**config.mk**
```make
export PLATFORM = asap7
export DESIGN_NAME = sequenciador_dampers
export DESIGN_NICKNAME = d
export VERILOG_FILES = /design/src/rtl/sequenciador_dampers.sv
export SDC_FILE = /design/constraint.sdc
export NUM_CORES = 1
export LEC_CHECK = 0
export ABC_AREA = 1
export BUFFER_PORTS_ARGS = -buffer_cell BUFx2_ASAP7_75t_R
export CAP_MARGIN = 40
export CORE_MARGIN = 1
export CORE_UTILIZATION = 48
export CORNER = BC
export CTS_CLUSTER_DIAMETER = 50
export DETAILED_ROUTE_END_ITERATION = 8
export PLACE_DENSITY = 0.72
export SYNTH_ARGS = -nofsm -noshare
export SYNTH_HDL_FRONTEND = slang
export SYNTH_SLANG_ARGS = --single-unit
export TNS_END_PERCENT = 10
```
**constraint.sdc**
```tcl
# times in ps, capacitances in fF
create_clock -name clk -period 375 [get_ports clk]
set_clock_uncertainty 5 [all_clocks]
set_input_delay 18.75 -clock clk [delete_from_list [all_inputs] [get_ports clk]]
set_output_delay 18.75 -clock clk [all_outputs]
set_load 1 [all_outputs]
```
**src/rtl/sequenciador_dampers.sv**
```systemverilog
// sequenciador_dampers: round-robin pressure-order checker for the six
// ventilation damper pairs. An inverted pair gets its damper opened alone for
// a settle window and is re-checked; a persistent inversion latches an alarm
// until acknowledged. Damper outputs are a Moore decode of state and idx, so
// at most one damper can be open.
module sequenciador_dampers #(
  parameter int SETTLE_CYC = 8,
  parameter int MAX_TRIES  = 3
) (
  input  logic              clk,
  input  logic              rst,
  input  logic signed [3:0] sensPresSC,
  input  logic signed [3:0] sensPresS1,
  input  logic signed [3:0] sensPresS2,
  input  logic signed [3:0] sensPresS3,
  input  logic signed [3:0] sensPresTubSR,
  input  logic signed [3:0] sensPresTubSS,
  input  logic signed [3:0] sensPresRea,
  input  logic              ackAlarme,
  output logic              damperRSR,
  output logic              damperS3SR,
  output logic              damperS23,
  output logic              damperS12,
  output logic              damperS3SS,
  output logic              damperSSSC,
  output logic              alarmeSonoroVentilacao,
  output logic [2:0]        falhaIdx,
  output logic              ocupado
);

  localparam int TW = (SETTLE_CYC > 1) ? $clog2(SETTLE_CYC) : 1;
  localparam logic [TW-1:0] TMR_LOAD  = TW'(SETTLE_CYC - 1);
  localparam logic [2:0]    TRIES_MAX = 3'(MAX_TRIES);

  typedef enum logic [1:0] {
    ST_SCAN  = 2'd0,
    ST_OPEN  = 2'd1,
    ST_CHECK = 2'd2,
    ST_ALARM = 2'd3
  } state_t;

  state_t          r_state, w_state;
  logic [2:0]      r_idx, w_idx;
  logic [2:0]      r_tries, w_tries;
  logic [TW-1:0]   r_timer, w_timer;
  logic [2:0]      r_falha, w_falha;

  logic signed [3:0] w_src, w_dst;
  logic              w_inv;
  logic [2:0]        w_idx_inc;
  logic [2:0]        w_falha_inc;
  logic [5:0]        w_dmp;

  // Select the source/destination pressures of the pair under test
  always_comb begin
    w_src = 4'sd0;
    w_dst = 4'sd0;
    case (r_idx)
      3'd0: begin w_src = sensPresTubSR; w_dst = sensPresRea;   end
      3'd1: begin w_src = sensPresS3;    w_dst = sensPresTubSR; end
      3'd2: begin w_src = sensPresS2;    w_dst = sensPresS3;    end
      3'd3: begin w_src = sensPresS1;    w_dst = sensPresS2;    end
      3'd4: begin w_src = sensPresTubSS; w_dst = sensPresS3;    end
      3'd5: begin w_src = sensPresSC;    w_dst = sensPresTubSS; end
      default: begin w_src = 4'sd0;      w_dst = 4'sd0;         end
    endcase
  end

  // Both operands are signed 4-bit, so -8 < 7 compares correctly; equal is an inversion
  assign w_inv       = (w_dst >= w_src);
  assign w_idx_inc   = (r_idx == 3'd5) ? 3'd0 : r_idx + 3'd1;
  assign w_falha_inc = (r_falha == 3'd5) ? 3'd0 : r_falha + 3'd1;

  // Next-state logic for the scan / open / check / alarm sequence
  always_comb begin
    w_state = r_state;
    w_idx   = r_idx;
    w_tries = r_tries;
    w_timer = r_timer;
    w_falha = r_falha;
    case (r_state)
      ST_SCAN: begin
        if (w_inv) begin
          w_state = ST_OPEN;
          w_tries = 3'd1;
          w_timer = TMR_LOAD;
        end else begin
          w_idx = w_idx_inc;
        end
      end
      ST_OPEN: begin
        if (r_timer == '0) w_state = ST_CHECK;
        else               w_timer = r_timer - 1'b1;
      end
      ST_CHECK: begin
        if (!w_inv) begin
          w_state = ST_SCAN;
          w_idx   = w_idx_inc;
          w_tries = 3'd0;
        end else if (r_tries < TRIES_MAX) begin
          w_state = ST_OPEN;
          w_tries = r_tries + 3'd1;
          w_timer = TMR_LOAD;
        end else begin
          w_state = ST_ALARM;
          w_falha = r_idx;
        end
      end
      ST_ALARM: begin
        if (ackAlarme) begin
          w_state = ST_SCAN;
          w_idx   = w_falha_inc;
          w_tries = 3'd0;
        end
      end
      default: w_state = ST_SCAN;
    endcase
  end

  // State registers with synchronous reset taking priority over everything
  always_ff @(posedge clk) begin
    if (rst) begin
      r_state <= ST_SCAN;
      r_idx   <= 3'd0;
      r_tries <= 3'd0;
      r_timer <= '0;
      r_falha <= 3'd0;
    end else begin
      r_state <= w_state;
      r_idx   <= w_idx;
      r_tries <= w_tries;
      r_timer <= w_timer;
      r_falha <= w_falha;
    end
  end

  // Moore output decode: one damper, selected by idx, while opening or checking
  always_comb begin
    ocupado = (r_state == ST_OPEN) || (r_state == ST_CHECK);
    w_dmp   = ocupado ? (6'd1 << r_idx) : 6'd0;
  end

  assign damperRSR              = w_dmp[0];
  assign damperS3SR             = w_dmp[1];
  assign damperS23              = w_dmp[2];
  assign damperS12              = w_dmp[3];
  assign damperS3SS             = w_dmp[4];
  assign damperSSSC             = w_dmp[5];
  assign alarmeSonoroVentilacao = (r_state == ST_ALARM);
  assign falhaIdx               = r_falha;

endmodule

```
## Word-level counts from Yosys, hierarchy flattened

Index checks and enable logic that the tools add are counted.

- Register bits after elaboration: 14
- Logic and storage cells: 68

- $add $sub $neg: 4
- Order comparisons: 2
- Eq/ne operators: 17
- Shifts and indexed selects: 1
- Mux-type cells: 24
- Bitwise operators: 1
- Reductions and logical operators: 14

Operators by type and width:

| kind | count |
|---|---|
| 3-bit two-way mux | 12 |
| 4-bit case mux with 6 select lines | 1 |
| 4-bit case mux with 5 select lines | 1 |
| 3-bit case mux with 3 select lines | 2 |
| 2-bit inequality test (second input constant) | 7 |
| 2-bit two-way mux | 5 |
| 3-bit by 1-bit adder with 3-bit output (second input constant) | 3 |
| 3-bit equality test (second input constant) | 3 |
| 3-bit AND reduction | 3 |
| 2-bit case mux with 4 select lines | 1 |
| 3-bit by 2-bit equality test with 1-bit output (second input constant) | 2 |
| 3-bit logical NOT | 2 |
| 6-bit two-way mux | 1 |
| 3-bit case mux with 2 select lines | 1 |
| 3-bit nonzero test | 2 |
| 1-bit by 3-bit left shift with 6-bit output (first input constant) | 1 |
| 5-bit AND reduction | 1 |
| 2-bit equality test (second input constant) | 2 |
| 4-bit greater-or-equal comparator | 1 |
| 4-bit AND reduction | 1 |
| 2-bit OR reduction | 2 |
| 3-bit by 1-bit equality test with 1-bit output (second input constant) | 1 |
| 3-bit by 2-bit < comparator with 1-bit output (second input constant) | 1 |
| 3-bit inequality test (second input constant) | 1 |
| other kinds (6) | 6 |

## Longest topological paths before layout

Gate-level depths: netlist of the first run.

- Depth after elaboration: 6
- Gate-level depth with buffers: 16
- Mapped depth without buffers: 15

## Worst setup path before layout of the first run

OpenSTA, ideal clock, no wires.

- Path type: register to register
- Start point: register r_idx[2]
- End point: register r_idx[0]
- Library setup time: 15.4 ps
- Arrival time: 265.3 ps
- Path slack: 89.3 ps
- Cell stages (with the launch flop): 15
- Buffers on the path: 0
- Clock period less this slack: 285.7 ps
- Cells stage by stage: DFFHQNx1 -> INVx2 -> NOR3x1 -> OAI21x1 -> NAND2x1 -> NOR2x1 -> NAND2x1 -> NAND2x1 -> NOR2x1 -> AOI21x1 -> NOR2x2 -> NOR2x2 -> INVx3 -> AND2x4 -> NOR2x2

- Word-level cells in the longest chain between the ends: 6

RTL lines:

| what | line | RTL |
|---|---|---|
| start, declared | 43 | `logic [2:0] r_idx, w_idx;` |
| start signal, assigned | 130 | `r_idx <= w_idx;` |
| 3-bit equality test / 3-bit by 2-bit equality test with 1-bit output (equally long branches) | 58 | `case (r_idx)` |
| 2-bit OR reduction (no source line) | - |  |
| 4-bit case mux with 5 select lines | 58 |  |
| 4-bit greater-or-equal comparator | 70 | `assign w_inv = (w_dst >= w_src);` |
| 2-bit inequality test (no source line) | - |  |
| 3-bit AND reduction (no source line) | - |  |

Parallel ways exist; a longest one is shown, timed or not. The select of a mux whose other input is x is not followed.
A chain may end at the register's enable or synchronous reset.

## Worst setup path after layout of the first run

- Start point: register r_idx[1]
- End point: register r_idx[0]

Same word-level chain as after synthesis.

==> summary.md, run 1 <==
| Metric | Value |
|---|---|
| Synthesized area | `28.8 sq um` |
| Critical Path Stages | `16` |
| CTS tree | `done` |
| CP Capture Point | `r_idx[0]` |
| RSZ-0062 raised after global routing | `false` |
| Die height | `9.75 um` |
| Worst-margin pin slew | `75.7 ps` |
| DRT M2 WL | `215 um` |
| Post-Place Cells | `about 350` |
| Leak pwr | `20.2 nW` |
| Max-cap violations | `0` |
| Nets | `between 300 and 400` |
| WP buf/inv | `3` |
| Setup crit start | `r_idx[1]` |
| CP required | `395 ps` |
| Sequential cell area | `4.08 sq um` |
| # rows | `28` |
| Hold Path Class | `input pin to flip-flop` |
| CTS max path bufs | `2` |
| Worst skew pair latency | `approximately 32 ps` |
| Power Dens Cells | `23100 nW/um^2` |
| # resized after CTS | `0` |
| Total grt overflow | `0` |
| Starting density of the core | `approximately half` |
| Hold Path Depth | `2` |
| DP Worst Slack | `46.0 ps` |
| Period utilisation layout | `86.8%` |
| Final Max Slew Viols | `0` |
| Status | `finished, final reports clean` |
| Hold Violations, Final | `0` |
| CP endpoint kind | `flip-flop` |
| Relative slew slack | `about 76%` |
| VDD IR max | `approximately 4.7 mV` |
| Clk root buf | `BUFx2` |
| Io pins | `42` |
| Max FO, Critical Path | `6` |
| Vias per cell | `5.98` |
| Crit-path slowest cell | `DFFHQNx1` |
| Vias in the first global route | `about 2100` |
| Port Buffers | `slightly above 40` |
| Largest net degree at the start of global routing | `19` |
| WL final | `~530 um` |
| Cell chain of the critical path | `BUFx3, INVx6, NOR2x2, NAND2x2, NOR2x2, NOR2x1, NAND3x2, NOR2x1, NOR2x1, NOR2x1, AOI21x1, NOR2x2, NOR2x2, INVx3, AND2x4, NOR2x2` |
| TritonCTS Buffers | `3` |
| Synth cell types | `32` |
| Min cycle time layout | `about 330 ps` |
| Setup violators final | `0` |
| Layout Cells excl Fill | `351` |
| DRC | `0` |
| Routed wl M3 | `257 um` |
| Fmax | `3070 MHz` |
| WL/cell | `1.52 um` |
| CP top delay family | `simple AND/OR/NAND/NOR gates` |
| Share of layout cells above drive strength 1 | `between 30% and 40%` |
| Setup TNS | `0 ps` |
| Worst reg-to-reg setup slack | `between 40 and 50 ps` |
| Total GRT Usage | `about 7.2%` |
| Clock tree sinks | `14` |
| Syn Inst Count | `254` |
| Gp weighted congestion | `~0.54` |
| Worst R2R Start | `r_idx[1]` |
| Core area | `about 58 sq um` |
| Number of synthesis warnings | `1` |
| Filler Cell Count | `351` |
| Average size of a mapped cell | `between 0.1 and 0.15 sq um` |
| Number of antenna-violating nets in the routed design | `0` |
| Die W | `9.75 um` |
| Wire length on M4 | `31 um` |
| Layout area overhead | `14.9%` |
| DR iter-0 viols | `27` |
| Hold Buf Count CTS | `0` |
| Post-DP HPWL | `461 um` |
| Crit path DAT | `346 ps` |
| Clock-pin transition on the worst setup and hold timing paths | `19 ps` |
| Worst R2R End | `r_idx[0]` |
| Htree depth | `1` |
| Post-CTS Setup Bufs | `0` |
| Area of the multi-input gates | `roughly 22 sq um` |
| Drt pass-1 iters | `2` |
| Routed via count | `2099` |
| First-pass GRT wire length | `around 900 um` |
| Net Count, Synth | `approximately 290` |
| Die area | `95.1 sq um` |
| FF+latch count, synth | `14` |
| Antenna cells | `0` |
| Setup crit start kind | `flip-flop` |
| Cell mode on critical path | `NOR2x2` |
| Worst Reg2Reg Path Length in Cells | `16` |
| Crit Path Category | `flip-flop to flip-flop` |
| Post-synthesis sequential area ratio | `14.2%` |
| CP peak stage delay | `70 ps` |
| Worst setup margin | `49.5 ps` |
registers in the layout (all words and copies together), names as in the netlist:
signal,cells
falhaIdx,3
r_idx,3
r_state,2
r_timer,3
r_tries,3
layout make-up:
cell class,instances,area share [%]
clock buffers,3,0.660
inverters,47,6.73
multi-input cells,187,65.5
flip-flops and latches,14,12.3
well taps,56,4.93
repair buffers,44,9.82
per-layer routing:
| layer | global-route usage, % | up-vias | part of all wire (%) |
|---|---|---|---|
| M3 | 14.4 | 98 | 48 |
| M4 | 1.94 | 31 | 5.8 |
| M1 | - | 879 | - |
| M7 | 0 | - | 0 |
| M5 | 2.46 | 0 | 5.3 |
| M2 | 16.1 | 1091 | 40 |
| M6 | 0 | 0 | 0 |
per-stage QoR:
step | utilization, % | area [sq um] | power, mW | hold slack (ps)
2_1_floorplan | - | 28.8 | 0.689 | 18.6
3_3_place_gp | 56.4 | 32.9 | 0.736 | 34.8
5_1_grt | 56.7 | 33.1 | 0.800 | 2.81
6_report | 56.7 | 33.1 | 0.765 | 2.07
4_1_cts | 56.7 | 33.1 | 0.768 | 2.45
3_5_place_dp | 56.4 | 32.9 | 0.740 | 34.9
how the worst min path moves through the flow:
stage / from / to / slack, ps
finish: rst / r_tries[1] / 2
global placement: r_timer[1] / r_timer[1] / 35
detailed placement: r_timer[1] / r_timer[1] / 35
floorplan: rst / r_timer[1] / 19
CTS: rst / r_tries[0] / 2
global route: rst / r_tries[1] / 3
report_power, final:
group	internal (mW)	switching, mW	total (mW)
registers	0.0871	0.0276	0.115
logic	0.225	0.395	0.621
clock network	0.0109	0.0182	0.0291
total	0.323	0.441	0.765
layout by cell type (no fill, tap or decap), types with 8 or more instances in the layout:
cell,count
NAND2x2,8
DFFHQNx1,14
OAI21x1,19
AND2x2,9
NOR3x1,12
NAND3x1,16
INVx1,43
AO21x1,9
AOI21x1,12
NAND2x1,24
BUFx2,44
NOR2x1,44
NOR2x2,12
cell families after synthesis:
group                     Yosys count  share of synthesized area [%]
DFF                                14                           14.2
xor gates and xnor gates            5                           2.83
buffers and inverters              53                           10.6
AOI/OAI and AO/OA                  51                           19.9
and+or+nand+nor                   131                           52.6
cell usage after synthesis:
cell type	instances	share of area, %
NOR2x1	44	13
INVx1	43	6.5
NAND2x1	24	7.3
OAI21x1	19	7.7
NAND3x1	16	8.9
DFFHQNx1	14	14
AOI21x1	12	4.9
NOR2x2	12	6.1
NOR3x1	12	6.7
AND2x2	9	2.7
AO21x1	9	2.7
NAND2x2	8	4.0
OA21x2	5	1.8
AND4x1	2	0.71
AOI22x1	2	1.0
BUFx2	2	0.51
BUFx6f	2	1.0
NAND3x2	2	2.0
OA211x2	2	0.81
XNOR2x2	2	1.1
XOR2x2	2	1.1
AND2x4	1	0.51
AND3x1	1	0.30
BUFx12f	1	0.91
BUFx4f	1	0.40
INVx2	1	0.20
INVx3	1	0.25
INVx5	1	0.35
INVx6	1	0.40
OA22x2	1	0.51
OAI22x1	1	0.51
XNOR2x1	1	0.61
Note: power is estimated with default switching activity, not from simulation.
==> run 2, diff against run 1 <==
Settings changed: PLACE_DENSITY 0.72 to 0.77.
Clock period 375 ps to 320 ps, I/O delays scaled along.
==> run 2 against run 1 <==
Die area unchanged. Power rose by 19%. Sequential share of layout area down 0.11 points. Largest power group unchanged. First-iteration DRC count rose by 26%. Critical path depth unchanged. Clock-buffer cell count grew 1. Worst setup slack got worse by 32 ps. Largest cell class unchanged. Hold slack better by 8.0 ps.
==> summary.md, run 2 (synthesized netlist as in run 1, its figures left out) <==
| Metric | Value |
|---|---|
| Status | `finished, final reports clean` |
| Largest net degree at the start of global routing | `22` |
| Critical Path Stages | `16` |
| # rows | `28` |
| Final Max Slew Viols | `0` |
| GRT M2 Usage | `16.1%` |
| Gp weighted congestion | `0.529` |
| Crit Path Category | `flip-flop to flip-flop` |
| Post-Place Cells | `348` |
| WL final | `537 um` |
| Vias per cell | `5.83` |
| CP endpoint kind | `flip-flop` |
| Leading cell type in the layout, fill and taps excluded | `BUFx2` |
| Layout area overhead | `15.9%` |
| Die W | `9.75 um` |
| Core area | `58.4 sq um` |
| WL/cell | `1.52 um` |
| VDD IR max | `5.83 mV` |
| Die height | `~10 um` |
| Clock tree sinks | `14` |
| Routed via count | `2058` |
| Antenna cells | `0` |
| Worst Reg2Reg Path Length in Cells | `16` |
| Clock-pin transition on the worst setup and hold timing paths | `between 20 and 25 ps` |
| Number of antenna-violating nets in the routed design | `0` |
| Post-DP HPWL | `roughly 470 um` |
| M3 Use GR | `between 10% and 20%` |
| DRC | `0` |
| Setup crit start kind | `flip-flop` |
| Layout Cells excl Fill | `353` |
| CP top delay family | `simple AND/OR/NAND/NOR gates` |
| Max-cap violations | `0` |
| DR iter-0 viols | `34` |
| Nets | `around 330` |
| Hold Path Class | `input pin to flip-flop` |
| Vias in the first global route | `2051` |
| Commonest cells after routing, fill and taps aside | `BUFx2, NOR2x1, INVx1` |
| Power Dens Cells | `27100 nW/um^2` |
| Relative slew slack | `82.4%` |
| GR Util M4 | `under 10%` |
| Crit path DAT | `roughly 320 ps` |
| Layer with the highest usage | `M2` |
| Max FO, Critical Path | `7` |
| Drt pass-1 iters | `3` |
| Crit-path slowest cell | `DFFHQNx1` |
| Cell mode on critical path | `NOR2x2` |
| Min cycle time layout | `302 ps` |
| Total grt overflow | `0` |
| Fmax | `3310 MHz` |
| Clk root buf | `BUFx2` |
| RSZ-0062 raised after global routing | `false` |
| Total GRT Usage | `7.13%` |
| Period utilisation layout | `94.5%` |
| Worst skew pair latency | `33 ps` |
| CTS tree | `done` |
| CP peak stage delay | `46 ps` |
| Port Buffers | `41` |
| WP buf/inv | `4` |
| Io pins | `42` |
| Hold Path Depth | `3` |
| Htree depth | `1` |
| First-pass GRT wire length | `889 um` |
| Setup violators final | `0` |
| Share of layout cells above drive strength 1 | `between 30 and 40%` |
| Setup TNS | `0 ps` |
| Post-CTS Setup Bufs | `0` |
| CTS max path bufs | `2` |
| Hold Violations, Final | `0` |
| TritonCTS Buffers | `3` |
| Worst-margin pin slew | `56.2 ps` |
| Die area | `roughly 95 sq um` |
| Starting density of the core | `49.4%` |
| CP required | `342 ps` |
| Leak pwr | `20.5 nW` |
| Cell chain of the critical path | `BUFx3, INVx5, NAND2x2, NOR2x1, NAND2x1, NAND2x1, INVx1, NAND2x2, XNOR2x1, NAND3x1, AOI21x1, NOR2x2, NOR2x2, INVx3, AND2x4, NOR2x2` |
| # resized after CTS | `0` |
run 2: cell types whose count changed in the layout (fill, tap and decap cells not counted):
cell | previous run | this run
BUFx4f | 0 | 1
BUFx6f | 0 | 2
BUFx3 | 3 | 1
BUFx2 | 44 | 45
run 2: path summary, 6_finish.rpt:
path               from    endpoint  slack [ps]
max reg2reg    r_idx[0]    r_idx[0]          18
min                 rst  r_state[1]          10
min reg2reg  r_timer[1]  r_timer[1]          34
max            r_idx[0]    r_idx[0]          18
run 2: cell type report:
| class | count | area (sq um) |
|---|---|---|
| fill | 341 | 24.9 |
| multi-input combinational | 187 | 21.7 |
| sequential | 14 | 4.08 |
| timing repair buffer | 45 | 3.44 |
| inverter | 47 | 2.23 |
| tap | 56 | 1.63 |
| clock buffer | 4 | 0.335 |
run 2: per-stage QoR:
| stage | setup WS, ps | utilization [%] | hold slack [ps] | area, sq um | power, mW |
|---|---|---|---|---|---|
| floorplan | 34.3 | - | 15.8 | 28.8 | 0.808 |
| global placement | 18.6 | 56.6 | 34.3 | 33.0 | 0.864 |
| detailed placement | 16.4 | 56.6 | 34.3 | 33.0 | 0.869 |
| CTS | 20.4 | 57.3 | 10.4 | 33.4 | 0.911 |
| global route | 6.48 | 57.3 | 10.1 | 33.4 | 0.943 |
| finish | 17.7 | 57.3 | 10.0 | 33.4 | 0.907 |
run 2: timing repair:
| item | CTS | global route |
|---|---|---|
| endpoints found under the hold margin | 5 | 0 |
| endpoints found under the setup margin | 0 | 0 |
| hold buffers | 1 | 0 |
run 2: worst reg2reg max path, stage delays in order, from the launching register on:
cell	delay, ps
DFFHQNx1	46
BUFx3	27
INVx5	15
NAND2x2	14
NOR2x1	18
NAND2x1	11
NAND2x1	15
INVx1	13
NAND2x2	14
XNOR2x1	21
NAND3x1	10
AOI21x1	20
NOR2x2	20
NOR2x2	19
INVx3	9
AND2x4	16
NOR2x2	6
run 2: power breakdown:
group          leakage (nW)  internal [mW]  total [mW]  switching (mW)
Sequential             2.26          0.102       0.123          0.0216
Clock                 0.217         0.0202      0.0437          0.0235
Combinational          18.1          0.267       0.740           0.473
run 2: metal layers:
metal  share of wire [%]  wire length [um]
M2                    39               210
M3                    50               266
M4                   7.1                38
M5                   3.9                21
M6                     0                 0
M7                     0                 0
==> run 3, diff against run 2 <==
Settings changed: CTS_BUF_LIST set to BUFx4_ASAP7_75t_R.
==> run 3 against run 2 <==
Clock-buffer cell count down 1. Worst setup slack better by 0.77 ps. Cell area about the same. Cell count unchanged. Global-route usage about the same. Critical endpoint unchanged. Largest cell class unchanged.
==> summary.md, run 3 (synthesized netlist as in run 1, its figures left out) <==
| Metric | Value |
|---|---|
| Status | `finished, final reports clean` |
| CTS max path bufs | `2` |
| Die height | `9.75 um` |
| CP required | `347 ps` |
| Hold Path Class | `input pin to flip-flop` |
| DRC | `0` |
| Wire length on M4 | `about 36 um` |
| Total GRT Usage | `7.11%` |
| Final Max Slew Viols | `0` |
| TritonCTS Buffers | `3` |
| Post-DP Area | `33.0 sq um` |
| WL final | `around 530 um` |
| Gp weighted congestion | `0.529` |
| Worst R2R Start | `r_idx[0]` |
| Hold EP | `r_state[1]` |
| Final Core Density | `57.3%` |
| Io pins | `42` |
| Setup crit start kind | `flip-flop` |
| Routed wl M3 | `265 um` |
| Setup TNS | `0 ps` |
| CP endpoint kind | `flip-flop` |
| Clock tree sinks | `14` |
| First-pass GRT wire length | `885 um` |
| Layout area overhead | `16.0%` |
| Worst-margin pin slew | `55.5 ps` |
| Setup violators final | `0` |
| Max-cap violations | `0` |
| Hold Violations, Final | `0` |
| Htree depth | `1` |
| Hold Path Depth | `5` |
| Leading cell type in the layout, fill and taps excluded | `NOR2x1` |
| Starting density of the core | `49.4%` |
| Vias per cell | `5.88` |
| Crit Path Category | `flip-flop to flip-flop` |
| Period utilisation layout | `94.2%` |
| WL/cell | `1.51 um` |
| Leak pwr | `20.6 nW` |
| Commonest cells after routing, fill and taps aside | `NOR2x1, INVx1, BUFx2` |
| Die W | `9.75 um` |
| Max FO, Critical Path | `7` |
| Drt pass-1 iters | `3` |
| Worst min-delay path startpoint | `ackAlarme` |
| Post-CTS Setup Bufs | `0` |
| Hold Buf Count CTS | `1` |
| Die area | `95.1 sq um` |
| Power Dens Cells | `27200 nW/um^2` |
| CTS tree | `done` |
| Largest net degree at the start of global routing | `22` |
| Min cycle time layout | `between 300 and 400 ps` |
| Vias in the first global route | `2053` |
| Share of layout cells above drive strength 1 | `32.7%` |
| Final instance area | `33.5 sq um` |
| Routed via count | `around 2100` |
| Worst reg-to-reg setup slack | `around 18 ps` |
| Core area | `roughly 60 sq um` |
| Clk root buf | `BUFx4` |
| Worst skew pair latency | `38 ps` |
| # rows | `28` |
| Worst R2R End | `r_idx[0]` |
| Relative slew slack | `82.7%` |
| DRT M2 WL | `212 um` |
| Number of antenna-violating nets in the routed design | `0` |
| Tot Pwr | `911 uW` |
| Crit path DAT | `328 ps` |
| Post-DP HPWL | `approximately 470 um` |
| Fmax | `3320 MHz` |
| Antenna cells | `0` |
| DR iter-0 viols | `36` |
| WHS | `around 5.5 ps` |
| Nets | `329` |
| Worst Reg2Reg Path Length in Cells | `16` |
| Clock-pin transition on the worst setup and hold timing paths | `14 ps` |
| # resized after CTS | `0` |
| Setup crit start | `r_idx[0]` |
| VDD IR max | `around 6 mV` |
| Total grt overflow | `0` |
| RSZ-0062 raised after global routing | `false` |
| Port Buffers | `~40` |
-- run 3: how the worst max path moves through the flow --
stage	to	slack, ps
after global placement	r_idx[0]	19
after CTS	r_idx[0]	21
after detailed placement	r_idx[0]	16
after global routing	r_idx[0]	8
final	r_idx[0]	18
after floorplan	r_idx[0]	34
-- run 3: per-stage QoR --
step                      worst slack (ps)  cells
after floorplan                       34.3    254
after global placement                18.6    348
after detailed placement              16.4    348
after CTS                             21.5    353
after global routing                  7.50    353
final                                 18.4    353
-- run 3: final cells by class --
class | instances | area (sq um)
Clock buffer | 3 | 0.306
Multi-Input combinational cell | 187 | 21.7
Tap cell | 56 | 1.63
Inverter | 47 | 2.23
Timing Repair Buffer | 45 | 3.44
Fill cell | 339 | 24.9
Clock inverter | 1 | 0.0583
Sequential cell | 14 | 4.08
-- run 3: power by group --
| part | switching, mW | internal [mW] |
|---|---|---|
| combinational | 0.473 | 0.267 |
| sequential | 0.0215 | 0.102 |
| clock | 0.0242 | 0.0235 |
| total | 0.519 | 0.393 |
-- run 3: routing by layer --
layer | GRT usage (%) | vias to the layer above | part of all wire [%]
M3 | 14.4 | 88 | 50
M6 | 0 | 0 | 0
M4 | 2.32 | 28 | 6.7
M5 | 1.72 | 0 | 3.7
M7 | 0 | - | 0
M1 | - | 883 | -
M2 | 15.9 | 1076 | 40
-- run 3: critical path: stages (launching register included) --
cell      delay [ps]
DFFHQNx1          44
BUFx3             27
INVx5             14
NAND2x2           13
NOR2x1            18
NAND2x1           10
NAND2x1           14
INVx1             13
NAND2x2           13
XNOR2x1           20
NAND3x1           10
AOI21x1           19
NOR2x2            20
NOR2x2            18
INVx3              8
AND2x4            15
NOR2x2             6
